The PDK used here is ASAP7 with modified .lib files: the timing, capacitance and power values were changed, while the .lef, .gds and wire RC files are unchanged. All results below are for the modified .lib, and differ from what the original PDK gives.

==> config.mk <==
export PLATFORM = asap7
export DESIGN_NAME = dadda_mul_arbiter_flat
export DESIGN_NICKNAME = d
export VERILOG_FILES = /design/src/rtl/dadda_mul_arbiter_pkg.sv /design/src/rtl/dadda_mul_arbiter_if.sv /design/src/rtl/dadda_6.sv /design/src/rtl/dadda_mul_arbiter_rr_arbiter.sv /design/src/rtl/dadda_mul_arbiter.sv /design/src/flat_wrapper.sv
export SDC_FILE = /design/constraint.sdc
export NUM_CORES = 1
export LEC_CHECK = 0
export BC_NLDM_LIB_FILES = /design/modified/asap7sc7p5t_AO_RVT_FF_nldm_211120.lib /design/modified/asap7sc7p5t_INVBUF_RVT_FF_nldm_220122.lib /design/modified/asap7sc7p5t_OA_RVT_FF_nldm_211120.lib /design/modified/asap7sc7p5t_SIMPLE_RVT_FF_nldm_211120.lib /design/modified/asap7sc7p5t_SEQ_RVT_FF_nldm_220123.lib
export BUFFER_PORTS_ARGS = -buffer_cell BUFx2_ASAP7_75t_R
export CAP_MARGIN = 20
export CORE_MARGIN = 0.75
export CORE_UTILIZATION = 57
export CORNER = BC
export CTS_BUF_LIST = BUFx16f_ASAP7_75t_R
export CTS_CLUSTER_SIZE = 10
export DETAILED_ROUTE_END_ITERATION = 16
export GPL_TIMING_DRIVEN = 0
export PLACE_DENSITY = 0.89
export SLEW_MARGIN = 20
export SYNTH_ARGS = -nofsm -noshare
export SYNTH_HDL_FRONTEND = slang
export SYNTH_SLANG_ARGS = --single-unit
export TNS_END_PERCENT = 100
==> constraint.sdc <==
# times in ps, capacitances in fF
create_clock -name clk -period 930 [get_ports clk]
set_input_delay 186 -clock clk [delete_from_list [all_inputs] [get_ports clk]]
set_output_delay 186 -clock clk [all_outputs]
set_load 1 [all_outputs]
==> src/rtl/dadda_mul_arbiter_pkg.sv <==
// dadda_arb_pkg: shared widths, pipeline stage records and the round-robin
// pick function used by the dadda_mul_arbiter slice.
//   MUL_W / PROD_W : operand and product width of the dadda_6 core
//   s0_t           : operand stage record {id, a, b}
//   s1_t           : result stage record {id, product}
//   rr_pick        : first set bit of valid at or after ptr, wrapping mod n
package dadda_arb_pkg;

  localparam int unsigned MUL_W    = 6;
  localparam int unsigned PROD_W   = 12;
  localparam int unsigned MAX_REQ  = 8;
  localparam int unsigned ID_MAX_W = 3;

  typedef struct packed {
    logic [ID_MAX_W-1:0] id;
    logic [MUL_W-1:0]    a;
    logic [MUL_W-1:0]    b;
  } s0_t;

  typedef struct packed {
    logic [ID_MAX_W-1:0] id;
    logic [PROD_W-1:0]   product;
  } s1_t;

  // Returns ptr itself when nothing is valid; callers gate on |valid.
  function automatic logic [ID_MAX_W-1:0] rr_pick(
    input logic [MAX_REQ-1:0]  valid,
    input logic [ID_MAX_W-1:0] ptr,
    input int unsigned         n
  );
    logic [ID_MAX_W-1:0] win;
    logic                found;
    int unsigned         j;
    win   = ptr;
    found = 1'b0;
    for (int unsigned k = 0; k < n; k++) begin
      j = (32'(ptr) + k) % n;
      if (!found && valid[j[ID_MAX_W-1:0]]) begin
        win   = j[ID_MAX_W-1:0];
        found = 1'b1;
      end
    end
    return win;
  endfunction

endpackage

==> src/rtl/dadda_mul_arbiter_if.sv <==
// Interfaces for the dadda_mul_arbiter slice.
//   dadda_arb_if  : requester/response bus.
//     master = clients side (drive req_valid/req_a/req_b/rsp_ready)
//     slave  = arbiter side (drive req_ready/rsp_valid/rsp_id/rsp_product/busy)
//   if_multiplier : operand/product link to the dadda_6 core.
//     mul_side  = multiplier (consumes a/b, produces product/overflow)
//     core_side = user of the multiplier
interface dadda_arb_if #(
  parameter int unsigned NUM_REQ = 4,
  parameter int unsigned WIDTH   = 6
);
  localparam int unsigned ID_W = $clog2(NUM_REQ);

  logic [NUM_REQ-1:0]            req_valid;
  logic [NUM_REQ-1:0]            req_ready;
  logic [NUM_REQ-1:0][WIDTH-1:0] req_a;
  logic [NUM_REQ-1:0][WIDTH-1:0] req_b;
  logic                          rsp_valid;
  logic                          rsp_ready;
  logic [ID_W-1:0]               rsp_id;
  logic [2*WIDTH-1:0]            rsp_product;
  logic                          busy;

  modport master (
    output req_valid, req_a, req_b, rsp_ready,
    input  req_ready, rsp_valid, rsp_id, rsp_product, busy
  );

  modport slave (
    input  req_valid, req_a, req_b, rsp_ready,
    output req_ready, rsp_valid, rsp_id, rsp_product, busy
  );
endinterface

interface if_multiplier #(
  parameter int unsigned W = 6
);
  logic [W-1:0]   a;
  logic [W-1:0]   b;
  logic [2*W-1:0] product;
  logic           overflow;

  modport mul_side  (input  a, b, output product, overflow);
  modport core_side (output a, b, input  product, overflow);
endinterface

==> src/rtl/dadda_6.sv <==
// dadda_6: combinational 6x6 unsigned multiplier.
// Partial-product rows are accumulated; synthesis maps the row sum onto a
// carry-save compression tree with a final carry-propagate adder.
//   mul.a, mul.b    : operands
//   mul.product     : full 12-bit product
//   mul.overflow    : product does not fit in 6 bits
module dadda_6
  import dadda_arb_pkg::*;
(
  if_multiplier.mul_side mul
);

  logic [PROD_W-1:0] acc;

  always_comb begin
    acc = '0;
    for (int unsigned i = 0; i < MUL_W; i++) begin
      if (mul.b[i]) acc = acc + (PROD_W'(mul.a) << i);
    end
    mul.product  = acc;
    mul.overflow = |acc[PROD_W-1:MUL_W];
  end

endmodule

==> src/rtl/dadda_mul_arbiter_rr_arbiter.sv <==
// rr_arbiter: combinational round-robin grant.
//   valid  : request vector
//   ptr    : highest-priority index this cycle
//   enable : grant may be issued
//   grant  : one-hot grant, zero when disabled or nothing valid
//   index  : winning index (meaningful only when grant != 0)
module rr_arbiter
  import dadda_arb_pkg::*;
#(
  parameter int unsigned N = 4,
  localparam int unsigned IW = $clog2(N)
) (
  input  logic [N-1:0]  valid,
  input  logic [IW-1:0] ptr,
  input  logic          enable,
  output logic [N-1:0]  grant,
  output logic [IW-1:0] index
);

  logic [MAX_REQ-1:0]  valid_ext;
  logic [ID_MAX_W-1:0] ptr_ext;

  always_comb begin
    valid_ext        = '0;
    valid_ext[N-1:0] = valid;
    ptr_ext          = '0;
    ptr_ext[IW-1:0]  = ptr;
    index            = IW'(rr_pick(valid_ext, ptr_ext, N));
    grant            = '0;
    if (enable && (|valid)) grant[index] = 1'b1;
  end

endmodule

==> src/rtl/dadda_mul_arbiter.sv <==
// dadda_mul_arbiter: shares one dadda_6 multiplier between NUM_REQ
// requesters. Round-robin grant into S0 {id,a,b}; the product is registered
// into S1 {id,product}, which drives the response channel directly.
//   clk, rst_n      : clock, asynchronous active-low reset
//   bus (slave)     : req_valid/req_ready/req_a/req_b per requester,
//                     rsp_valid/rsp_ready/rsp_id/rsp_product, busy
// Optional (DADDA_ARB_PERF_EN):
//   grant_cnt       : per-requester saturating transfer counters
//   stall_cnt       : saturating count of cycles with rsp_valid & !rsp_ready
module dadda_mul_arbiter
  import dadda_arb_pkg::*;
#(
  parameter int unsigned NUM_REQ = 4,
  parameter int unsigned WIDTH   = 6
) (
  input  logic                     clk,
  input  logic                     rst_n,
  dadda_arb_if.slave               bus
`ifdef DADDA_ARB_PERF_EN
  ,
  output logic [NUM_REQ-1:0][15:0] grant_cnt,
  output logic [15:0]              stall_cnt
`endif
);

  localparam int unsigned ID_W = $clog2(NUM_REQ);

  if (WIDTH != MUL_W) begin : g_width_check
    $error("dadda_mul_arbiter: WIDTH must equal the dadda_6 operand width");
  end

  s0_t               s0_q;
  s1_t               s1_q;
  logic              s0_valid;
  logic              s1_valid;
  logic [ID_W-1:0]   rr_ptr;
  logic [ID_W-1:0]   win_idx;
  logic [ID_W-1:0]   next_ptr;
  logic [NUM_REQ-1:0] grant;
  logic              s0_adv;
  logic              s1_adv;
  logic              arb_en;
  logic              xfer;

  if_multiplier #(.W(MUL_W)) mul_if ();

  dadda_6 u_mul (
    .mul (mul_if.mul_side)
  );

  assign mul_if.a = s0_q.a;
  assign mul_if.b = s0_q.b;

  // rst_n gates the arbiter so req_ready drops the moment reset asserts.
  always_comb begin
    s1_adv   = !s1_valid || bus.rsp_ready;
    s0_adv   = !s0_valid || s1_adv;
    arb_en   = s0_adv && rst_n;
    xfer     = |grant;
    next_ptr = (win_idx == ID_W'(NUM_REQ - 1)) ? '0 : win_idx + 1'b1;
  end

  rr_arbiter #(.N(NUM_REQ)) u_arb (
    .valid  (bus.req_valid),
    .ptr    (rr_ptr),
    .enable (arb_en),
    .grant  (grant),
    .index  (win_idx)
  );

  always_ff @(posedge clk or negedge rst_n) begin
    if (!rst_n) begin
      s0_q     <= '0;
      s1_q     <= '0;
      s0_valid <= 1'b0;
      s1_valid <= 1'b0;
      rr_ptr   <= '0;
    end else begin
      if (xfer) begin
        s0_q.id  <= ID_MAX_W'(win_idx);
        s0_q.a   <= bus.req_a[win_idx];
        s0_q.b   <= bus.req_b[win_idx];
        s0_valid <= 1'b1;
        rr_ptr   <= next_ptr;
      end else if (s0_adv) begin
        s0_valid <= 1'b0;
      end
      if (s1_adv) begin
        s1_q.id      <= s0_q.id;
        s1_q.product <= mul_if.product;
        s1_valid     <= s0_valid;
      end
    end
  end

  always_comb begin
    bus.req_ready   = grant;
    bus.rsp_valid   = s1_valid;
    bus.rsp_id      = ID_W'(s1_q.id);
    bus.rsp_product = s1_q.product;
    bus.busy        = s0_valid || s1_valid;
  end

`ifdef DADDA_ARB_PERF_EN
  always_ff @(posedge clk or negedge rst_n) begin
    if (!rst_n) begin
      grant_cnt <= '0;
      stall_cnt <= '0;
    end else begin
      for (int unsigned i = 0; i < NUM_REQ; i++) begin
        if (grant[i] && bus.req_valid[i] && (grant_cnt[i] != 16'hFFFF))
          grant_cnt[i] <= grant_cnt[i] + 16'd1;
      end
      if (s1_valid && !bus.rsp_ready && (stall_cnt != 16'hFFFF))
        stall_cnt <= stall_cnt + 16'd1;
    end
  end
`endif

endmodule

==> src/flat_wrapper.sv <==
// flat-port wrapper written by rule: the top's interface ports become plain ports
module dadda_mul_arbiter_flat import dadda_arb_pkg::*;
#(
  parameter int unsigned NUM_REQ = 4,
  parameter int unsigned WIDTH   = 6
)
  (clk, rst_n, bus_req_valid, bus_req_a, bus_req_b, bus_rsp_ready, bus_req_ready, bus_rsp_valid, bus_rsp_id, bus_rsp_product, bus_busy);
  dadda_arb_if #(.NUM_REQ(NUM_REQ), .WIDTH(WIDTH)) bus_i ();
  input  logic clk;
  input  logic rst_n;
  input wire logic [$bits(bus_i.req_valid)-1:0] bus_req_valid;
  input wire logic [$bits(bus_i.req_a)-1:0] bus_req_a;
  input wire logic [$bits(bus_i.req_b)-1:0] bus_req_b;
  input wire logic [$bits(bus_i.rsp_ready)-1:0] bus_rsp_ready;
  output wire logic [$bits(bus_i.req_ready)-1:0] bus_req_ready;
  output wire logic [$bits(bus_i.rsp_valid)-1:0] bus_rsp_valid;
  output wire logic [$bits(bus_i.rsp_id)-1:0] bus_rsp_id;
  output wire logic [$bits(bus_i.rsp_product)-1:0] bus_rsp_product;
  output wire logic [$bits(bus_i.busy)-1:0] bus_busy;
  assign bus_i.req_valid = bus_req_valid;
  assign bus_i.req_a = bus_req_a;
  assign bus_i.req_b = bus_req_b;
  assign bus_i.rsp_ready = bus_rsp_ready;
  assign bus_req_ready = bus_i.req_ready;
  assign bus_rsp_valid = bus_i.rsp_valid;
  assign bus_rsp_id = bus_i.rsp_id;
  assign bus_rsp_product = bus_i.rsp_product;
  assign bus_busy = bus_i.busy;
  dadda_mul_arbiter #(.NUM_REQ(NUM_REQ), .WIDTH(WIDTH)) u_core (.clk(clk), .rst_n(rst_n), .bus(bus_i));
endmodule
==> asap7_excerpts/config.mk <==
# From asap7/config.mk (excerpt)
# A value set with ?= is a default, which the design's own settings replace.
export DONT_USE_CELLS          = *x1p*_ASAP7* *xp*_ASAP7*
export DONT_USE_CELLS          += SDF* ICG*
export MIN_ROUTING_LAYER       ?= M2
export MIN_CLK_ROUTING_LAYER   ?= M4
export MAX_ROUTING_LAYER       ?= M7
==> asap7_excerpts/tech.lef <==
# From asap7/lef/asap7_tech_1x_201209.lef (excerpt)
LAYER M2
  TYPE ROUTING ;
  DIRECTION HORIZONTAL ;
  WIDTH 0.018 ;
  PITCH 0.045 0.036 ;
END M2
LAYER M3
  TYPE ROUTING ;
  DIRECTION VERTICAL ;
  PITCH 0.036 ;
  WIDTH 0.018 ;
END M3
LAYER M4
  TYPE ROUTING ;
  DIRECTION HORIZONTAL ;
  PITCH 0.048 ;
  WIDTH 0.024 ;
END M4
LAYER M5
  TYPE ROUTING ;
  DIRECTION VERTICAL ;
  PITCH 0.048 ;
  WIDTH 0.024 ;
END M5
LAYER M6
  TYPE ROUTING ;
  DIRECTION HORIZONTAL ;
  PITCH 0.064 ;
  WIDTH 0.032 ;
END M6
LAYER M7
  TYPE ROUTING ;
  DIRECTION VERTICAL ;
  PITCH 0.064 ;
  WIDTH 0.032 ;
  TYPE ROUTING ;
  DIRECTION VERTICAL ;
END M7
# From asap7/lef/asap7sc7p5t_28_R_1x_220121a.lef (excerpt)
SITE asap7sc7p5t
  CLASS CORE ;
  SIZE 0.054 BY 0.270 ;
END asap7sc7p5t
==> asap7_excerpts/setRC.tcl <==
# From asap7/setRC.tcl (excerpt)
# Resistance in kohm and capacitance in fF, per um of wire. Final timing uses extracted values instead.
set_layer_rc -layer M2 -resistance 4.62311E-02 -capacitance 1.84542E-01
set_layer_rc -layer M3 -resistance 3.63251E-02 -capacitance 1.53955E-01
set_layer_rc -layer M4 -resistance 2.03083E-02 -capacitance 1.89434E-01
set_layer_rc -layer M5 -resistance 1.93005E-02 -capacitance 1.71593E-01
set_layer_rc -layer M6 -resistance 1.18619E-02 -capacitance 1.76146E-01
set_layer_rc -layer M7 -resistance 1.25311E-02 -capacitance 1.47030E-01
set_wire_rc -signal -resistance 3.23151E-02 -capacitance 1.73323E-01
set_wire_rc -clock -resistance 5.13971E-02 -capacitance 1.44549E-01
==> asap7_excerpts/modified/cells.lib <==
/* modified .lib (not the original values) */
/* An excerpt, not the whole library; the values are the modified ones that the flow read. It holds,
   for a selection of cell families, the type with the most total area after synthesis (run 1). It
   also covers part of the worst setup path after synthesis (run 1). Some of that path's arcs have
   their delay table, with only the index points near the path's slews and loads. Of an arc's
   conditions, only those that set its delay on the path are kept. The other tables are samples, cut
   to their first index points. Units and nominal conditions, the same in each file, are given once.
   Everything else is left out. */
/* /design/modified/asap7sc7p5t_AO_RVT_FF_nldm_211120.lib (modified) */
library (asap7sc7p5t_AO_RVT_FF_nldm_211120) {
  delay_model : table_lookup;
  capacitive_load_unit (1,ff);
  leakage_power_unit : "1pW";
  time_unit : "1ps";
  voltage_unit : "1V";
  nom_voltage : 0.77;
  lu_table_template (delay_template_7x7_x1) {
    variable_1 : input_net_transition;
    variable_2 : total_output_net_capacitance;
  }
  power_lut_template (power_template_7x7_x1) {
    variable_1 : input_transition_time;
    variable_2 : total_output_net_capacitance;
  }
  cell (AO21x1_ASAP7_75t_R) {
    area : 0.08748;
    leakage_power () {
      value : 54.9501;
    }
    pin (Y) {
      direction : output;
      function : "(A1 * A2) + (B)";
      internal_power () {
        related_pin : "B";
        when : "(!A1 * !A2)";
        rise_power (power_template_7x7_x1) {
          index_1 ("5, 10");
          index_2 ("0.72, 1.44, 2.88");
          values ( \
            "0.1283, 0.134336, 0.13957", \
            "0.122139, 0.127106, 0.132524" \
          );
        }
      }
    }
    pin (A1) {
      direction : input;
      capacitance : 0.626208;
    }
    pin (A2) {
      direction : input;
      capacitance : 0.640515;
    }
    pin (B) {
      direction : input;
      capacitance : 0.640808;
    }
  }
  cell (AO221x1_ASAP7_75t_R) {
    area : 0.1458;
    pin (Y) {
      direction : output;
      function : "(A1 * A2) + (B1 * B2) + (C)";
      timing () {
        related_pin : "A2";
        timing_sense : positive_unate;
        timing_type : combinational;
        when : "(A1 * B1 * !B2 * !C)";
        cell_fall (delay_template_7x7_x1) {
          index_1 ("20, 40, 80");
          index_2 ("0.72, 1.44, 2.88");
          values ( \
            "22.033, 24.3977, 28.3123", \
            "24.6294, 27.0269, 31.0221", \
            "28.5033, 31.0379, 35.116" \
          );
        }
      }
    }
    pin (A1) {
      direction : input;
      capacitance : 0.529642;
    }
    pin (A2) {
      direction : input;
      capacitance : 0.495114;
    }
    pin (B1) {
      direction : input;
      capacitance : 0.576139;
    }
    pin (B2) {
      direction : input;
      capacitance : 0.542962;
    }
    pin (C) {
      direction : input;
      capacitance : 0.539756;
    }
  }
}
/* /design/modified/asap7sc7p5t_INVBUF_RVT_FF_nldm_220122.lib (modified) */
library (asap7sc7p5t_INVBUF_RVT_FF_nldm_211120) {
  lu_table_template (delay_template_7x7_x1) {
    variable_1 : input_net_transition;
    variable_2 : total_output_net_capacitance;
  }
  cell (BUFx2_ASAP7_75t_R) {
    area : 0.0729;
    leakage_power () {
      value : 60.0152;
    }
    pin (Y) {
      direction : output;
      function : "A";
    }
    pin (A) {
      direction : input;
      capacitance : 0.761695;
    }
  }
  cell (BUFx6f_ASAP7_75t_R) {
    area : 0.1458;
    pin (Y) {
      direction : output;
      function : "A";
      timing () {
        related_pin : "A";
        timing_sense : positive_unate;
        timing_type : combinational;
        cell_rise (delay_template_7x7_x1) {
          index_1 ("40, 80");
          index_2 ("5.76, 11.52, 23.04");
          values ( \
            "16.0065, 18.3449, 22.5755", \
            "19.6012, 22.0177, 26.2549" \
          );
        }
      }
    }
    pin (A) {
      direction : input;
      capacitance : 1.75977;
    }
  }
  cell (INVx1_ASAP7_75t_R) {
    area : 0.04374;
    leakage_power () {
      value : 15.3296;
    }
    pin (Y) {
      direction : output;
      function : "!A";
    }
    pin (A) {
      direction : input;
      capacitance : 0.615344;
    }
  }
  cell (INVx2_ASAP7_75t_R) {
    area : 0.05832;
    pin (Y) {
      direction : output;
      function : "!A";
      timing () {
        related_pin : "A";
        timing_sense : negative_unate;
        timing_type : combinational;
        cell_fall (delay_template_7x7_x1) {
          index_1 ("5, 10");
          index_2 ("2.88, 5.76, 11.52");
          values ( \
            "5.8942, 9.10965, 15.4948", \
            "7.31525, 10.5988, 16.9995" \
          );
        }
      }
    }
    pin (A) {
      direction : input;
      capacitance : 1.1884;
    }
  }
}
/* /design/modified/asap7sc7p5t_OA_RVT_FF_nldm_211120.lib (modified) */
library (asap7sc7p5t_OA_RVT_FF_nldm_211120) {
  lu_table_template (delay_template_7x7_x1) {
    variable_1 : input_net_transition;
    variable_2 : total_output_net_capacitance;
  }
  cell (OA21x2_ASAP7_75t_R) {
    area : 0.10206;
    leakage_power () {
      value : 87.6108;
    }
    pin (Y) {
      direction : output;
      function : "(A1 * B) + (A2 * B)";
    }
    pin (A1) {
      direction : input;
      capacitance : 0.729661;
    }
    pin (A2) {
      direction : input;
      capacitance : 0.765218;
    }
    pin (B) {
      direction : input;
      capacitance : 0.750859;
    }
  }
  cell (OA222x2_ASAP7_75t_R) {
    area : 0.17496;
    pin (Y) {
      direction : output;
      function : "(A1 * B1 * C1) + (A1 * B1 * C2) + (A1 * B2 * C1) + (A1 * B2 * C2) + (A2 * B1 * C1) + (A2 * B1 * C2) + (A2 * B2 * C1) + (A2 * B2 * C2)";
      timing () {
        related_pin : "C1";
        timing_sense : positive_unate;
        timing_type : combinational;
        when : "(A1 * A2 * B1 * B2 * !C2)";
        cell_fall (delay_template_7x7_x1) {
          index_1 ("5, 10");
          index_2 ("1.44, 2.88");
          values ( \
            "17.3902, 19.4416", \
            "18.4579, 20.5111" \
          );
        }
      }
    }
    pin (A1) {
      direction : input;
      capacitance : 0.770361;
    }
    pin (A2) {
      direction : input;
      capacitance : 0.719046;
    }
    pin (B1) {
      direction : input;
      capacitance : 0.717591;
    }
    pin (B2) {
      direction : input;
      capacitance : 0.663844;
    }
    pin (C1) {
      direction : input;
      capacitance : 0.721733;
    }
    pin (C2) {
      direction : input;
      capacitance : 0.682334;
    }
  }
}
/* /design/modified/asap7sc7p5t_SIMPLE_RVT_FF_nldm_211120.lib (modified) */
library (asap7sc7p5t_SIMPLE_RVT_FF_nldm_250407) {
  lu_table_template (delay_template_7x7) {
    variable_1 : input_net_transition;
    variable_2 : total_output_net_capacitance;
  }
  power_lut_template (power_template_7x7) {
    variable_1 : input_transition_time;
    variable_2 : total_output_net_capacitance;
  }
  cell (AND2x2_ASAP7_75t_R) {
    area : 0.08748;
    cell_leakage_power : 47.5225;
    leakage_power () {
      value : 47.5225;
    }
    pin (Y) {
      direction : output;
      function : "(A * B)";
      timing () {
        related_pin : "B";
        timing_sense : positive_unate;
        timing_type : combinational;
        cell_rise (delay_template_7x7) {
          index_1 ("5, 10, 20");
          index_2 ("1.44, 2.88");
          values ( \
            "12.5152, 14.675", \
            "13.7664, 15.9168", \
            "16.0596, 18.209" \
          );
        }
      }
    }
    pin (A) {
      direction : input;
      capacitance : 0.576838;
    }
    pin (B) {
      direction : input;
      capacitance : 0.588551;
    }
  }
  cell (FAx1_ASAP7_75t_R) {
    area : 0.20412;
    cell_leakage_power : 84.3494;
    leakage_power () {
      value : 84.3494;
    }
    pin (CON) {
      direction : output;
      function : "(!A * !B) + (!A * !CI) + (!B * !CI)";
      internal_power () {
        related_pin : "CI";
        rise_power (power_template_7x7) {
          index_1 ("5, 10");
          index_2 ("0.72, 1.44, 2.88");
          values ( \
            "0.467951, 0.471174, 0.473547", \
            "0.461064, 0.466118, 0.470483" \
          );
        }
      }
    }
    pin (SN) {
      direction : output;
      function : "(A * B * !CI) + (A * !B * CI) + (!A * B * CI) + (!A * !B * !CI)";
      timing () {
        related_pin : "CON";
        timing_sense : negative_unate;
        timing_type : combinational_fall;
        when : "(A * B * !CI)";
        cell_fall (delay_template_7x7) {
          index_1 ("20, 40, 80, 160");
          index_2 ("0.72, 1.44, 2.88");
          values ( \
            "13.1938, 16.7741, 22.601", \
            "16.5942, 21.4012, 29.0881", \
            "20.6618, 27.0402, 37.3478", \
            "25.2569, 33.6971, 47.4664" \
          );
        }
      }
    }
    pin (A) {
      direction : input;
      capacitance : 2.65626;
    }
    pin (B) {
      direction : input;
      capacitance : 2.91457;
    }
    pin (CI) {
      direction : input;
      capacitance : 2.14668;
    }
  }
  cell (NAND2x1_ASAP7_75t_R) {
    area : 0.08748;
    cell_leakage_power : 53.3066;
    leakage_power () {
      value : 53.3066;
    }
    pin (Y) {
      direction : output;
      function : "(!A) + (!B)";
      timing () {
        related_pin : "A";
        timing_sense : negative_unate;
        timing_type : combinational;
        cell_rise (delay_template_7x7) {
          index_1 ("5, 10, 20");
          index_2 ("0.72, 1.44");
          values ( \
            "5.58356, 7.02518", \
            "6.76367, 8.2139", \
            "8.8519, 10.5774" \
          );
        }
      }
    }
    pin (A) {
      direction : input;
      capacitance : 0.927923;
    }
    pin (B) {
      direction : input;
      capacitance : 0.929273;
    }
  }
  cell (NOR2x1_ASAP7_75t_R) {
    area : 0.08748;
    cell_leakage_power : 25.6888;
    leakage_power () {
      value : 25.6888;
    }
    pin (Y) {
      direction : output;
      function : "(!A * !B)";
    }
    pin (A) {
      direction : input;
      capacitance : 1.01318;
    }
    pin (B) {
      direction : input;
      capacitance : 1.0269;
    }
  }
  cell (NOR3x1_ASAP7_75t_R) {
    area : 0.16038;
    pin (Y) {
      direction : output;
      function : "(!A * !B * !C)";
      timing () {
        related_pin : "C";
        timing_sense : negative_unate;
        timing_type : combinational;
        cell_rise (delay_template_7x7) {
          index_1 ("10, 20");
          index_2 ("2.88, 5.76, 11.52");
          values ( \
            "15.2882, 22.6532, 37.3061", \
            "17.1699, 24.5645, 39.2486" \
          );
        }
      }
    }
    pin (A) {
      direction : input;
      capacitance : 1.33476;
    }
    pin (B) {
      direction : input;
      capacitance : 1.29874;
    }
    pin (C) {
      direction : input;
      capacitance : 1.2622;
    }
  }
  cell (OR2x2_ASAP7_75t_R) {
    area : 0.08748;
    cell_leakage_power : 52.3315;
    leakage_power () {
      value : 52.3315;
    }
    pin (Y) {
      direction : output;
      function : "(A) + (B)";
    }
    pin (A) {
      direction : input;
      capacitance : 0.539672;
    }
    pin (B) {
      direction : input;
      capacitance : 0.537719;
    }
  }
  cell (OR3x1_ASAP7_75t_R) {
    area : 0.08748;
    pin (Y) {
      direction : output;
      function : "(A) + (B) + (C)";
      timing () {
        related_pin : "B";
        timing_sense : positive_unate;
        timing_type : combinational;
        cell_fall (delay_template_7x7) {
          index_1 ("20, 40, 80");
          index_2 ("0.72, 1.44");
          values ( \
            "24.4975, 27.2832", \
            "28.3264, 31.2038", \
            "34.2772, 37.2954" \
          );
        }
      }
    }
    pin (A) {
      direction : input;
      capacitance : 0.614473;
    }
    pin (B) {
      direction : input;
      capacitance : 0.576396;
    }
    pin (C) {
      direction : input;
      capacitance : 0.607492;
    }
  }
  cell (TIEHIx1_ASAP7_75t_R) {
    area : 0.04374;
    cell_leakage_power : 0.389181;
    leakage_power () {
      value : 0.389181;
    }
    pin (H) {
      direction : output;
      function : "1";
    }
  }
  cell (XNOR2x2_ASAP7_75t_R) {
    area : 0.16038;
    cell_leakage_power : 58.6587;
    leakage_power () {
      value : 58.6587;
    }
    pin (Y) {
      direction : output;
      function : "(A * B) + (!A * !B)";
    }
    pin (A) {
      direction : input;
      capacitance : 1.34198;
    }
    pin (B) {
      direction : input;
      capacitance : 1.25778;
    }
  }
  cell (XOR2x2_ASAP7_75t_R) {
    area : 0.16038;
    pin (Y) {
      direction : output;
      function : "(A * !B) + (!A * B)";
      timing () {
        related_pin : "B";
        timing_sense : non_unate;
        timing_type : combinational;
        cell_rise (delay_template_7x7) {
          index_1 ("40, 80, 160");
          index_2 ("1.44, 2.88, 5.76");
          values ( \
            "37.3705, 40.3478, 45.4386", \
            "44.7303, 47.7116, 52.8121", \
            "55.6124, 58.5994, 63.7107" \
          );
        }
      }
    }
    pin (A) {
      direction : input;
      capacitance : 1.23482;
    }
    pin (B) {
      direction : input;
      capacitance : 1.34136;
    }
  }
}
/* /design/modified/asap7sc7p5t_SEQ_RVT_FF_nldm_220123.lib (modified) */
library (asap7sc7p5t_SEQ_RVT_FF_nldm_220123) {
  lu_table_template (delay_template_7x7) {
    variable_1 : input_net_transition;
    variable_2 : total_output_net_capacitance;
  }
  power_lut_template (passive_power_template_7x1) {
    variable_1 : input_transition_time;
  }
  cell (DFFASRHQNx1_ASAP7_75t_R) {
    area : 0.37908;
    leakage_power () {
      value : 95.3355;
    }
    pin (QN) {
      direction : output;
      function : "IQN";
      timing () {
        related_pin : "CLK";
        timing_sense : non_unate;
        timing_type : rising_edge;
        cell_rise (delay_template_7x7) {
          index_1 ("5, 10");
          index_2 ("5.76, 11.52, 23.04");
          values ( \
            "34.7097, 44.9168, 64.0026", \
            "35.6558, 45.8858, 64.9307" \
          );
        }
      }
    }
    pin (CLK) {
      direction : input;
      capacitance : 0.447805;
      internal_power () {
        when : "(!D * !RESETN * !SETN * !QN)";
        rise_power (passive_power_template_7x1) {
          index_1 ("5, 10");
          values ( \
            "0.384675, 0.379109" \
          );
        }
      }
    }
    pin (D) {
      direction : input;
      capacitance : 0.554852;
    }
    pin (RESETN) {
      direction : input;
      capacitance : 0.714589;
    }
    pin (SETN) {
      direction : input;
      capacitance : 1.03637;
    }
    ff (IQN,IQNN) {
      clear : "!SETN";
      clocked_on : "CLK";
      next_state : "!D";
      preset : "!RESETN";
    }
  }
}
Results with the modified .lib:
After elaboration in Yosys (flattened, before gate mapping)
Index checks and enable logic that the tools add are counted.
Widths: inputs -> output; s select.
- output and inout port bits: 20
- register bits: 32
- eq/ne operators: 1
- $add $sub $neg: 9
- $lt $le $gt $ge: 6
- muxes and demuxes: 30
- reduce and logical (&&, ||, !) cells: 17
- operators by type and width (cell ; count):
    $mux 12 ; 5
    $bmux 6 s2 ; 2
    $mux 6 ; 3
    $lt 2x4->1 const B ; 4
    $add 12x10->12 ; 1
    $add 12x11->12 ; 1
    $add 12x7->12 ; 1
    $add 12x8->12 ; 1
    $add 12x9->12 ; 1
    $mux 1 ; 10
    $bmux 1 s2 ; 4
    $mux 2 ; 4
    $reduce_or 4->1 ; 2
    $logic_and 1x1->1 ; 6
    $logic_not 1->1 ; 5
    $add 2x1->2 const B ; 2
    $add 2x2->2 const B ; 2
    $mux 4 ; 1
    $logic_or 1x1->1 ; 3
    $lt 2x3->1 const B ; 1
    $demux 1 s2 ; 1
    $eq 2x2->1 const B ; 1
    $ge 2x1->1 const B ; 1
    $reduce_bool 2->1 ; 1

Logic depth before layout (Yosys ltp)
Gate-level depths: netlist (run 1).
- depth in word-level cells: 19
- mapped depth: 30
- gate-level depth less buffers: 29

By module
A second synthesis (run 1) with hierarchy kept.
- cells, all modules: 469
- area, all modules: 60.157 µm²
- by module, submodules not included (module ; cells an instance ; times used ; area an instance (µm²)):
    dadda_mul_arbiter ; 193 ; 1 ; 30.326
    dadda_6 ; 251 ; 1 ; 27.410
    rr_arbiter ; 25 ; 1 ; 2.420

Worst setup path after synthesis (run 1)
No wires, ideal clock.
- path type: reg-to-reg
- from: register, netlist name u_core.mul_if.a[3]
- to: register u_core.s1_q (netlist bit u_core.bus.rsp_product[9])
- stages on the path, launching flop included: 29
- period minus slack after synthesis: 740.7 ps
- data required time: 920.9 ps
- slack: 189.3 ps
- data arrival time: 731.6 ps
- path buffers: 1
- path through: DFFASRHQNx1 -> BUFx6f -> INVx2 -> OR3x1 -> OA21x2 -> OA222x2 -> INVx1 -> FAx1 -> FAx1 -> INVx1 -> FAx1 -> AO21x1 -> FAx1 -> NAND2x1 -> OA21x2 -> INVx2 -> FAx1 -> FAx1 -> INVx1 -> FAx1 -> FAx1 -> AO221x1 -> NOR3x1 -> INVx1 -> FAx1 -> XOR2x2 -> AND2x2 -> XNOR2x2 -> AO21x1
- word-level cells in the longest chain between the ends: 11
- RTL lines (item ; line ; source):
    $mux 6 ; dadda_6.sv:18 ; if (mul.b[i]) acc = acc + (PROD_W'(mul.a) << i);
    $add 12x7->12 ; dadda_6.sv:18 ;
    $mux 12 ; dadda_6.sv:18 ;
    $add 12x8->12 ; dadda_6.sv:18 ;
    $mux 12 ; dadda_6.sv:18 ;
    $add 12x9->12 ; dadda_6.sv:18 ;
    $mux 12 ; dadda_6.sv:18 ;
    $add 12x10->12 ; dadda_6.sv:18 ;
    $mux 12 ; dadda_6.sv:18 ;
    $add 12x11->12 ; dadda_6.sv:18 ;
    $mux 12 * ; dadda_6.sv:18 ;
    end: declaration ; dadda_mul_arbiter.sv:33 ; s1_t s1_q;
Every way passes the cells marked *; elsewhere a longest branch is shown, timed or not.
A chain may end at the register's enable or synchronous reset.

Worst setup path after layout (run 1)
- from: register, netlist name u_core.mul_if.a[3]
- to: register u_core.s1_q (netlist bit u_core.bus.rsp_product[9])
- word-level cells in the longest chain between the ends: 11
- RTL lines (item ; line):
    $mux 6 ; dadda_6.sv:18
    $add 12x7->12 ; dadda_6.sv:18
    $mux 12 ; dadda_6.sv:18
    $add 12x8->12 ; dadda_6.sv:18
    $mux 12 ; dadda_6.sv:18
    $add 12x9->12 ; dadda_6.sv:18
    $mux 12 ; dadda_6.sv:18
    $add 12x10->12 ; dadda_6.sv:18
    $mux 12 ; dadda_6.sv:18
    $add 12x11->12 ; dadda_6.sv:18
    $mux 12 * ; dadda_6.sv:18
Marks and branches as above.

The excerpt's cells in the synthesized netlist (run 1)
- cells by type (library cell ; count ; total area (µm²)):
    DFFASRHQNx1 ; 32 ; 12.131
    AO21x1 ; 35 ; 3.062
    FAx1 ; 14 ; 2.858
    INVx1 ; 57 ; 2.493
    OA21x2 ; 23 ; 2.347
    AO221x1 ; 15 ; 2.187
    AND2x2 ; 23 ; 2.012
    OR2x2 ; 19 ; 1.662
    OR3x1 ; 18 ; 1.575
    NAND2x1 ; 16 ; 1.400
    NOR2x1 ; 15 ; 1.312
    XNOR2x2 ; 8 ; 1.283
    BUFx2 ; 15 ; 1.094
    BUFx6f ; 4 ; 0.583
    NOR3x1 ; 3 ; 0.481
    XOR2x2 ; 3 ; 0.481
    OA222x2 ; 1 ; 0.175
    INVx2 ; 2 ; 0.117
    TIEHIx1 ; 1 ; 0.044
    other types (21) ; 83 ; 10.614
    total ; 387 ; 47.910

Worst setup path after synthesis (run 1), arc by arc
No wires, ideal clock.
- path type: reg-to-reg
- clock arrival at the launching flip-flop: 0.0 ps
- arc by arc (library cell ; arc ; transitions ; slew at the input (ps) ; fanout ; load (fF) ; arc delay (ps)):
    DFFASRHQNx1 ; CLK to QN ; rise to rise ; 0.0 ; 7 ; 10.92 ; 42.9
    BUFx6f ; A to Y ; rise to rise ; 45.2 ; 10 ; 7.21 ; 17.1
    INVx2 ; A to Y ; rise to fall ; 9.1 ; 8 ; 9.60 ; 14.6
    OR3x1 ; B to Y ; fall to fall ; 23.7 ; 1 ; 0.74 ; 25.3
    OA21x2 ; B to Y ; fall to fall ; 9.7 ; 1 ; 0.71 ; 9.9
    OA222x2 ; C1 to Y ; fall to fall ; 5.1 ; 2 ; 1.26 ; 17.1
    INVx1 ; A to Y ; fall to rise ; 7.7 ; 1 ; 2.91 ; 11.3
    FAx1 ; B to CON ; rise to fall ; 18.2 ; 1 ; 2.15 ; 26.3
    FAx1 ; CI to CON ; fall to rise ; 44.1 ; 3 ; 2.48 ; 41.6
    INVx1 ; A to Y ; rise to fall ; 59.3 ; 1 ; 2.15 ; 17.0
    FAx1 ; CI to CON ; fall to rise ; 21.7 ; 2 ; 2.88 ; 36.1
    FAx1 ; CON to SN ; rise to fall ; 61.0 ; 1 ; 0.64 ; 18.1
    [8 not listed] ; - ; - ; - ; - ; - ; -
    INVx1 ; A to Y ; fall to rise ; 32.7 ; 1 ; 2.91 ; 18.6
    FAx1 ; B to CON ; rise to fall ; 23.6 ; 4 ; 5.89 ; 46.5
    FAx1 ; B to CON ; fall to rise ; 77.0 ; 2 ; 1.26 ; 42.6
    FAx1 ; CON to SN ; rise to fall ; 53.9 ; 1 ; 0.50 ; 16.3
    AO221x1 ; A2 to Y ; fall to fall ; 30.6 ; 1 ; 1.26 ; 25.2
    NOR3x1 ; C to Y ; fall to rise ; 10.8 ; 4 ; 3.22 ; 16.3
    INVx1 ; A to Y ; rise to fall ; 24.6 ; 2 ; 3.33 ; 15.7
    FAx1 ; A to CON ; fall to rise ; 20.2 ; 1 ; 1.34 ; 25.4
    XOR2x2 ; B to Y ; rise to rise ; 47.8 ; 1 ; 0.59 ; 37.1
    AND2x2 ; B to Y ; rise to rise ; 8.2 ; 1 ; 1.26 ; 13.0
    XNOR2x2 ; B to Y ; rise to rise ; 7.2 ; 1 ; 0.64 ; 22.4
    AO21x1 ; A2 to Y ; rise to rise ; 7.7 ; 1 ; 0.55 ; 11.6
- data arrival time: 731.6 ps
- data required time: 920.9 ps
- slack: 189.3 ps

Results with the modified .lib:
==> flow_summary_export.csv, run 1 <==
group,metric,value,unit
logic_synthesis,yosysWarnings,1,
placement,hpwl,814,um
sta,rsz0062_at_grt,"false",
routing,dr.pass1.iters,2,
placement,port-buffer-count,74,
setup_path,critPathArrivalTime,808,ps
setup_path,critical_path_peak_fanout,10,
setup_path,worst_setup_path_start_kind,"flip-flop",
sta,fin_ws,138,ps
sta,total_count_of_hold_check_failures_in_the_final_report,0,
grt,first_pass_grt_wire_length,1.68,mm
sta,timing_worst_slew_pin_value,106,ps
sta,finalCriticalPeriod,792,ps
placement,gp_routability_congestion,0.591,
placement,place_worst_setup_slack,145,ps
logic_synthesis,synth_instances,387,
routing,route.vias.total,3937,
setup_path,reg2regPathDepth,28,
setup_path,r2r_end,"u_core.bus.rsp_product[9]",
cts,tritoncts,"built",
floorplanning,dieWidth,10.7,um
grt,grt.overflow.total,0,
setup_path,timing.rr.start,"u_core.mul_if.a[3]",
hold_path,hold_start,"u_core.bus.rsp_product[7]",
sta,setup_clock_skew_after_layout,1.77,ps
cts,cts.sink_count,32,
setup_path,max_stage_delay,64,ps
run,maxCapViolations,0,
logic_synthesis,register_area_share_after_synthesis,25.3,%
logic_synthesis,number_of_different_library_cells_in_the_post_synthesis_netlist,40,
setup_path,ff2ff_setup_slack,138,ps
routing,drc,0,
grt,grt_pass1_vias,3783,
sta,setup_viol,0,
cts,clockRootBuffer,"BUFx16f_ASAP7_75t_R",
floorplanning,initial_core_util,58.9,%
logic_synthesis,syn_area,47.9,um2
floorplanning,die_area,114,um2
routing,detail_route.iter0.violations,128,
cts,cts-buffers-inserted,5,
cts,post_cts.repair.setup_buffers,0,
logic_synthesis,postSynthAreaPerCell,0.124,um2
hold_path,worstHoldPathCells,1,
sta,fin_setup_tns,0,ps
run_status,run_status,"complete, no violations",
sta,min_period_over_period,85.1,%
cells_and_area,nets,568,
floorplanning,core,81.3,um2
cts,clkSlewWorstSetupHoldPaths,6,ps
floorplanning,floorplan.rows,33,
cts,cts_repair_resized_insts,0,
setup_path,slowest_stage,"FAx1_ASAP7_75t_R",
setup_path,cp_common_cell,"FAx1_ASAP7_75t_R",
cts,worst_skew_pair.late_latency,26,ps
cells_and_area,antenna_cells,0,
grt,grt_start_max_net_pins,34,
sta,drv_slew,0,
sta,holdWs,25.5,ps
sta,slew_headroom,66.8,%
routing,post_drt_via_cell_ratio,6.96,
grt,grt_usage,11.4,%
setup_path,worst_ep_required_time,946,ps
cells_and_area,drive_above_1_share,40.0,%
cts,cts-hold-fix-buffers,0,
sta,achievable-frequency,1.26,GHz
routing,finalWirelength,997,um
hold_path,worst_hold_path.endpoint,"u_core.bus.rsp_product[7]",
floorplanning,pin_count,75,
cts,ctsHtreeMaxLevel,2,
logic_synthesis,register_bit_total_from_synthesis,32,
routing,ant_nets,0,
hold_path,hold_path_class,"reg -> reg",
setup_path,timing.critical_path.to_type,"flip-flop",
floorplanning,die_height,10.7,um
cts,ctsLongestPathBuffers,2,
setup_path,worst-setup-path-type,"reg -> reg",
routing,route.detailed.wl_per_inst,1.76,um
cells_and_area,flow.area_growth_from_synthesis,21.9,%
## flip-flops by register name (all words and copies together) (netlist names)
signal and flops:
u_core.bus.rsp_valid 1, u_core.rr_ptr 2, u_core.s0_q 2, u_core.mul_if.b 6
u_core.mul_if.a 6, u_core.bus.rsp_id 2, u_core.bus.rsp_product 12, u_core.s0_valid 1
## placed cells by master, fill, tap and decap left out, drive strengths merged, types with 3 or more instances in the layout
cell type and n:
OR4 3, AND3 10, OR2 20, OA211 5, MAJ 3, AO31 3, OA21 23, OAI22 9
FA 14, AO21 36, XNOR2 10, NOR3 3, OAI21 17, BUF 101, AO221 15, DFFASRHQN 32
AND2 23, OR3 18, NOR2 15, NAND2 16, AOI21 6, AO22 3, AND4 4, XOR2 3
AOI22 4, TIEHI 32, INV 62
## cell usage after synthesis (all sizes together)
cell	instances	area, um2
INV	59	2.61
AO21	36	3.16
DFFASRHQN	32	12.1
AND2	23	2.01
OA21	23	2.35
BUF	22	1.94
OR2	20	1.84
OR3	18	1.57
OAI21	17	1.98
NAND2	16	1.40
AO221	15	2.19
NOR2	15	1.31
FA	14	2.86
AND3	10	0.875
XNOR2	10	1.63
OAI22	9	1.31
AOI21	6	0.700
OA211	5	0.583
AND4	4	0.408
AOI22	4	0.583
AO22	3	0.394
AO31	3	0.700
MAJ	3	0.394
NOR3	3	0.481
OR4	3	0.306
XOR2	3	0.481
AO32	2	0.233
AOI211	2	0.350
OA22	2	0.292
AO211	1	0.233
AO222	1	0.175
AOI221	1	0.204
OA222	1	0.175
TIEHI	1	0.0437
## cells by family (layout without fill, tap and decap cells)
family / Yosys count / count (layout) / synth area share [%]
buf+inv: 81 / 163 / 9.49
xor+xnor: 13 / 13 / 4.41
simple gates: 112 / 112 / 21.3
fa+ha+maj: 17 / 17 / 6.79
other cells: 1 / 32 / 0.0913
flops: 32 / 32 / 25.3
compound gates: 131 / 131 / 32.6
## worst max-delay path by stage
| stage | end | slack [ps] | start |
|---|---|---|---|
| 2_1_floorplan | u_core.bus.rsp_product[9] | 189 | u_core.mul_if.a[3] |
| 3_3_place_gp | u_core.bus.rsp_product[9] | 157 | u_core.mul_if.a[3] |
| 3_5_place_dp | u_core.bus.rsp_product[9] | 145 | u_core.mul_if.a[3] |
| 4_1_cts | u_core.bus.rsp_product[9] | 142 | u_core.mul_if.a[3] |
| 5_1_grt | u_core.bus.rsp_product[9] | 116 | u_core.mul_if.a[3] |
| 6_report | u_core.bus.rsp_product[9] | 138 | u_core.mul_if.a[3] |
## area by class of cell
class | count | area [um2]
clock buffer | 5 | 1.60
fill | 413 | 22.9
sequential | 32 | 12.1
inverter | 59 | 2.61
timing repair buffer | 74 | 5.39
clock inverter | 3 | 0.219
buffer | 22 | 1.94
multi-input combinational | 273 | 31.2
tap | 66 | 1.92
tie | 32 | 1.40
## metal layers
metal | wire length, um | share of wire (%) | track usage, %
M7 | 0 | 0 | 0
M6 | 0 | 0 | 0
M5 | 21 | 2.1 | 2.33
M4 | 115 | 12 | 3.94
M3 | 546 | 55 | 25.5
M2 | 313 | 31 | 23.3
## critical path: cells and delay by family (launching register included)
kind / cells / cell delay (ps)
and+or+nand+nor: 4 / 67
adders and majority gates: 9 / 388
DFF: 1 / 45
buffers and inverters: 7 / 108
xor gates and xnor gates: 2 / 60
AOI/OAI and AO/OA: 6 / 104
## per-stage QoR
step                      utilization [%]  cell area (um2)  instances
final                                71.8             58.4        566
after detailed placement             69.6             56.6        558
after global routing                 71.8             58.4        566
after global placement               69.6             56.6        558
after floorplan                         -             49.3        418
after CTS                            71.8             58.4        566
Power of run 1 is not shown: default switching activity piles up to over one toggle a cycle in this logic, so the estimate is an artifact.
==> run 2: changes to the inputs <==
CORE_UTILIZATION = 59   (was 57)
PLACE_DENSITY = 0.9   (was 0.89)
SYNTH_HIERARCHICAL = 1   (was unset)
SYNTH_MINIMUM_KEEP_SIZE = 0   (was unset)
Results with the modified .lib:
==> run 2 against run 1 <==
  * Cell count rose by 16%
  * Die area grew 18%
  * Register-to-register slack worse by 90 ps
==> flow_summary_export.csv, run 2 <==
group,metric,value,unit
sta,finalCriticalPeriod,882,ps
setup_path,worst-setup-path-type,"reg -> reg",
grt,grt_start_max_net_pins,34,
floorplanning,pin_count,75,
routing,finalWirelength,1.15,mm
placement,hpwl,947,um
cts,clockRootBuffer,"BUFx16f_ASAP7_75t_R",
cts,worst_skew_pair.late_latency,26,ps
sta,fin_ws,48.4,ps
cells_and_area,layout.cells.most_common_list,"92 x BUFx2_ASAP7_75t_R, 58 x INVx1_ASAP7_75t_R, 53 x AND2x2_ASAP7_75t_R",
grt,first_pass_grt_wire_length,1.90,mm
sta,total_count_of_hold_check_failures_in_the_final_report,0,
routing,drc,0,
placement,place_worst_setup_slack,66.4,ps
logic_synthesis,yosysWarnings,35,
sta,timing_worst_slew_pin_value,149,ps
cells_and_area,layout_commonest_cell,"BUFx2_ASAP7_75t_R",
sta,slew_headroom,53.3,%
placement,port-buffer-count,74,
floorplanning,initial_core_util,59.6,%
cells_and_area,largest_register_ffs,12,
cells_and_area,layout.cell_area.non_filler,70.5,um2
setup_path,timing.rr.start,"u_core/mul_if.a[2]",
sta,setup_clock_skew_after_layout,1.78,ps
sta,achievable-frequency,1.13,GHz
cells_and_area,drive_above_1_share,46.6,%
hold_path,worstHoldPathCells,1,
run,maxCapViolations,0,
cts,cts_repair_resized_insts,0,
setup_path,r2r_end,"u_core/bus.rsp_product[10]",
cts,cts-hold-fix-buffers,0,
cts,post_cts.repair.setup_buffers,0,
setup_path,max_stage_delay,92,ps
run_status,run_status,"complete, no violations",
setup_path,worst_ep_required_time,946,ps
cells_and_area,flow.area_growth_from_synthesis,17.9,%
floorplanning,die_area,134,um2
setup_path,timing.critical_path.to_type,"flip-flop",
cells_and_area,antenna_cells,0,
sta,setup_viol,0,
hold_path,hold_start,"u_core/s0_q[12]",
placement,dpl-instance-area,68.7,um2
setup_path,slowest_stage,"FAx1_ASAP7_75t_R",
sta,rsz0062_at_grt,"false",
cts,clkSlewWorstSetupHoldPaths,6,ps
setup_path,critical_path_peak_fanout,10,
floorplanning,die_height,11.6,um
cts,cts.sink_count,32,
cts,cts-buffers-inserted,5,
routing,route.detailed.wl_per_inst,1.75,um
placement,gp_routability_congestion,0.609,
sta,fin_setup_tns,0,ps
routing,post_drt_via_cell_ratio,6.89,
hold_path,hold_path_class,"reg -> reg",
floorplanning,core,100,um2
grt,grt_usage,10.4,%
grt,grt_pass1_vias,4561,
floorplanning,dieWidth,11.6,um
routing,ant_nets,0,
sta,drv_slew,0,
cells_and_area,nets,646,
routing,detail_route.iter0.violations,110,
cells_and_area,n_fill_cell,482,
logic_synthesis,postSynthAreaPerCell,0.128,um2
setup_path,reg2regPathDepth,30,
setup_path,worst_setup_path_start_kind,"flip-flop",
setup_path,critPathArrivalTime,897,ps
cells_and_area,finish.utilization,70.3,%
cts,ctsHtreeMaxLevel,2,
grt,grt.overflow.total,0,
hold_path,worst_hold_path.endpoint,"u_core/s0_q[12]",
logic_synthesis,synth_instances,467,
routing,dr.pass1.iters,4,
logic_synthesis,syn_area,59.8,um2
routing,route.vias.total,4508,
floorplanning,floorplan.rows,37,
sta,min_period_over_period,94.8,%
cts,ctsLongestPathBuffers,2,
setup_path,ff2ff_setup_slack,48,ps
cts,tritoncts,"built",
setup_path,cp_common_cell,"FAx1_ASAP7_75t_R",
run 2: through the flow:
step	std cells	hold WS, ps
after CTS	654	26.1
after detailed placement	646	26.0
after floorplan	498	24.1
after global routing	654	27.3
final	654	25.9
after global placement	646	25.2
run 2: worst max-delay path by stage:
stage,from,to,slack [ps]
floorplan,u_core/mul_if.a[2],u_core/bus.rsp_product[10],128
global placement,u_core/mul_if.a[2],u_core/bus.rsp_product[10],76
detailed placement,u_core/mul_if.a[2],u_core/bus.rsp_product[10],66
CTS,u_core/mul_if.a[2],u_core/bus.rsp_product[10],53
global route,u_core/mul_if.a[2],u_core/bus.rsp_product[10],22
finish,u_core/mul_if.a[2],u_core/bus.rsp_product[10],48
run 2: cell type report:
cell class,count,area [um2],share of cell area (%)
buffer,28,2.60,3.68
clock buffer,5,1.60,2.27
clock inverter,3,0.175,0.248
inverter,61,2.77,3.93
multi-input combinational,345,42.3,60.0
sequential,32,12.1,17.2
tap,74,2.16,3.06
tie,32,1.40,1.99
timing repair buffer,74,5.39,7.65
run 2: worst max-delay path: cells and delay by family, from the launching register on:
kind,cells,cell delay [ps]
AOI/OAI and AO/OA,8,134
xor gates and xnor gates,2,72
adders and majority gates,9,435
buffers and inverters,6,115
DFF,1,26
and+or+nand+nor,5,83
run 2: layer usage:
layer | share of wire (%) | global-route usage, % | up-vias | routed length [um]
M3 | 57 | 25.3 | 248 | 652
M1 | - | - | 1789 | -
M4 | 8.3 | 2.97 | 35 | 95
M2 | 33 | 19.8 | 2436 | 379
M7 | 0 | 0 | - | 0
M5 | 1.7 | 1.79 | 0 | 19
M6 | 0 | 0 | 0 | 0
Power of run 2 is left out for the same reason.
==> run 3: changes to the inputs <==
ABC_AREA = 1   (was unset)
CORE_UTILIZATION = 60   (was 59)
Results with the modified .lib:
==> run 3 against run 2 <==
  * First-iteration DRC count fell by 51%
  * Global-route usage shrank 0.19 points
  * Highest routed layer unchanged
  * Largest cell class unchanged
  * Flip-flop and latch count unchanged
==> flow_summary_export.csv, run 3 <==
group,metric,value,unit
cells_and_area,seq_area,12.1,um2
logic_synthesis,syn_area,71.8,um2
sta,finalCriticalPeriod,784,ps
routing,route.detailed.wl_per_inst,1.48,um
grt,grt_start_max_net_pins,34,
setup_path,cp_common_cell,"FAx1_ASAP7_75t_R",
cts,ctsLongestPathBuffers,2,
setup_path,critPathArrivalTime,799,ps
setup_path,worst-setup-path-type,"reg -> reg",
logic_synthesis,synth_instances,631,
cts,clkSlewWorstSetupHoldPaths,6,ps
cts,cts-buffers-inserted,5,
cts,tritoncts,"built",
routing,ant_nets,0,
sta,fin_ws,146,ps
sta,setup_viol,0,
sta,setup_clock_skew_after_layout,1.90,ps
setup_path,reg2regPathDepth,30,
cells_and_area,nets,810,
sta,min_period_over_period,84.3,%
setup_path,timing.critical_path.to_type,"flip-flop",
sta,achievable-frequency,1.28,GHz
cts,ctsHtreeMaxLevel,2,
grt,grt.overflow.total,0,
setup_path,buffer_and_inverter_count_on_the_worst_path,7,
grt,grt_pass1_vias,4994,
setup_path,worst_ep_required_time,946,ps
cells_and_area,layout.cell_area.non_filler,82.7,um2
routing,drc,0,
floorplanning,die_area,155,um2
setup_path,critical_path_peak_fanout,8,
cells_and_area,layout.cells.most_common_list,"213 x NAND2x1_ASAP7_75t_R, 103 x INVx1_ASAP7_75t_R, 79 x BUFx2_ASAP7_75t_R",
cts,cts.sink_count,32,
setup_path,worst_setup_path_start_kind,"flip-flop",
hold_path,hold_path_class,"reg -> reg",
setup_path,cpLargestDelayFamily,"adder cells",
logic_synthesis,yosysWarnings,35,
setup_path,max_stage_delay,70,ps
floorplanning,die_height,12.4,um
setup_path,path_depth,30,
sta,holdWs,24.7,ps
placement,port-buffer-count,74,
routing,post_drt_via_cell_ratio,5.96,
run_status,run_status,"complete, no violations",
sta,total_count_of_hold_check_failures_in_the_final_report,0,
floorplanning,pin_count,75,
cells_and_area,drive_above_1_share,32.4,%
routing,finalWirelength,1.22,mm
cells_and_area,n_fill_cell,570,
floorplanning,core,118,um2
sta,timing_worst_slew_pin_value,92.6,ps
cells_and_area,flow.area_growth_from_synthesis,15.2,%
sta,fin_setup_tns,0,ps
placement,hpwl,1.07,mm
cells_and_area,layout_commonest_cell,"NAND2x1_ASAP7_75t_R",
floorplanning,floorplan.rows,40,
routing,dr.pass1.iters,4,
cells_and_area,largest_register_ffs,12,
placement,dpl-instance-area,80.8,um2
cts,post_cts.repair.setup_buffers,0,
logic_synthesis,postSynthAreaPerCell,0.114,um2
cts,worst_skew_pair.late_latency,26,ps
placement,gp_routability_congestion,0.579,
cells_and_area,antenna_cells,0,
cts,clockRootBuffer,"BUFx16f_ASAP7_75t_R",
run,maxCapViolations,0,
floorplanning,dieWidth,12.4,um
grt,first_pass_grt_wire_length,2.12,mm
cts,cts_repair_resized_insts,0,
routing,route.vias.total,4909,
cts,cts-hold-fix-buffers,0,
floorplanning,initial_core_util,60.9,%
sta,slew_headroom,71.1,%
placement,place_worst_setup_slack,147,ps
sta,rsz0062_at_grt,"false",
cells_and_area,area_of_the_multi_input_gates,50.1,um2
setup_path,slowest_stage,"FAx1_ASAP7_75t_R",
sta,drv_slew,0,
routing,detail_route.iter0.violations,54,
grt,grt_usage,10.2,%
hold_path,worstHoldPathCells,1,
-- run 3: area by class of cell --
type                    count  share of cell area (%)
plain buffers              23                    3.54
inverters                 132                    7.95
tie cells                  32                    1.69
clock inverters             3                   0.265
clock buffers               5                    1.94
repair buffers             74                    6.53
flip-flops and latches     32                    14.7
multi-input cells         443                    60.6
well taps                  80                    2.82
-- run 3: final timing paths --
kind                                    start                   endpoint  slack, ps
hold / removal               u_core/rr_ptr[1]           u_core/rr_ptr[1]         25
min in group asynchronous               rst_n  u_core/bus.rsp_product[8]        174
setup reg to reg           u_core/mul_if.a[2]  u_core/bus.rsp_product[9]        146
max in group asynchronous               rst_n         u_core/mul_if.b[3]        733
hold reg to reg              u_core/rr_ptr[1]           u_core/rr_ptr[1]         25
setup / recovery           u_core/mul_if.a[2]  u_core/bus.rsp_product[9]        146
-- run 3: metal layers --
metal	wire length [um]	GRT usage, %	vias up
M5	14	1.23	0
M4	102	2.82	24
M2	448	22.1	2603
M3	658	23.1	252
M1	-	-	2030
M7	0	0	-
M6	0	0	0
-- run 3: per-stage QoR --
| stage | util (%) | std cells |
|---|---|---|
| floorplan | - | 662 |
| finish | 70.2 | 824 |
| global route | 70.2 | 824 |
| global placement | 68.6 | 816 |
| CTS | 70.2 | 824 |
| detailed placement | 68.6 | 816 |
Power of run 3 is left out for the same reason.
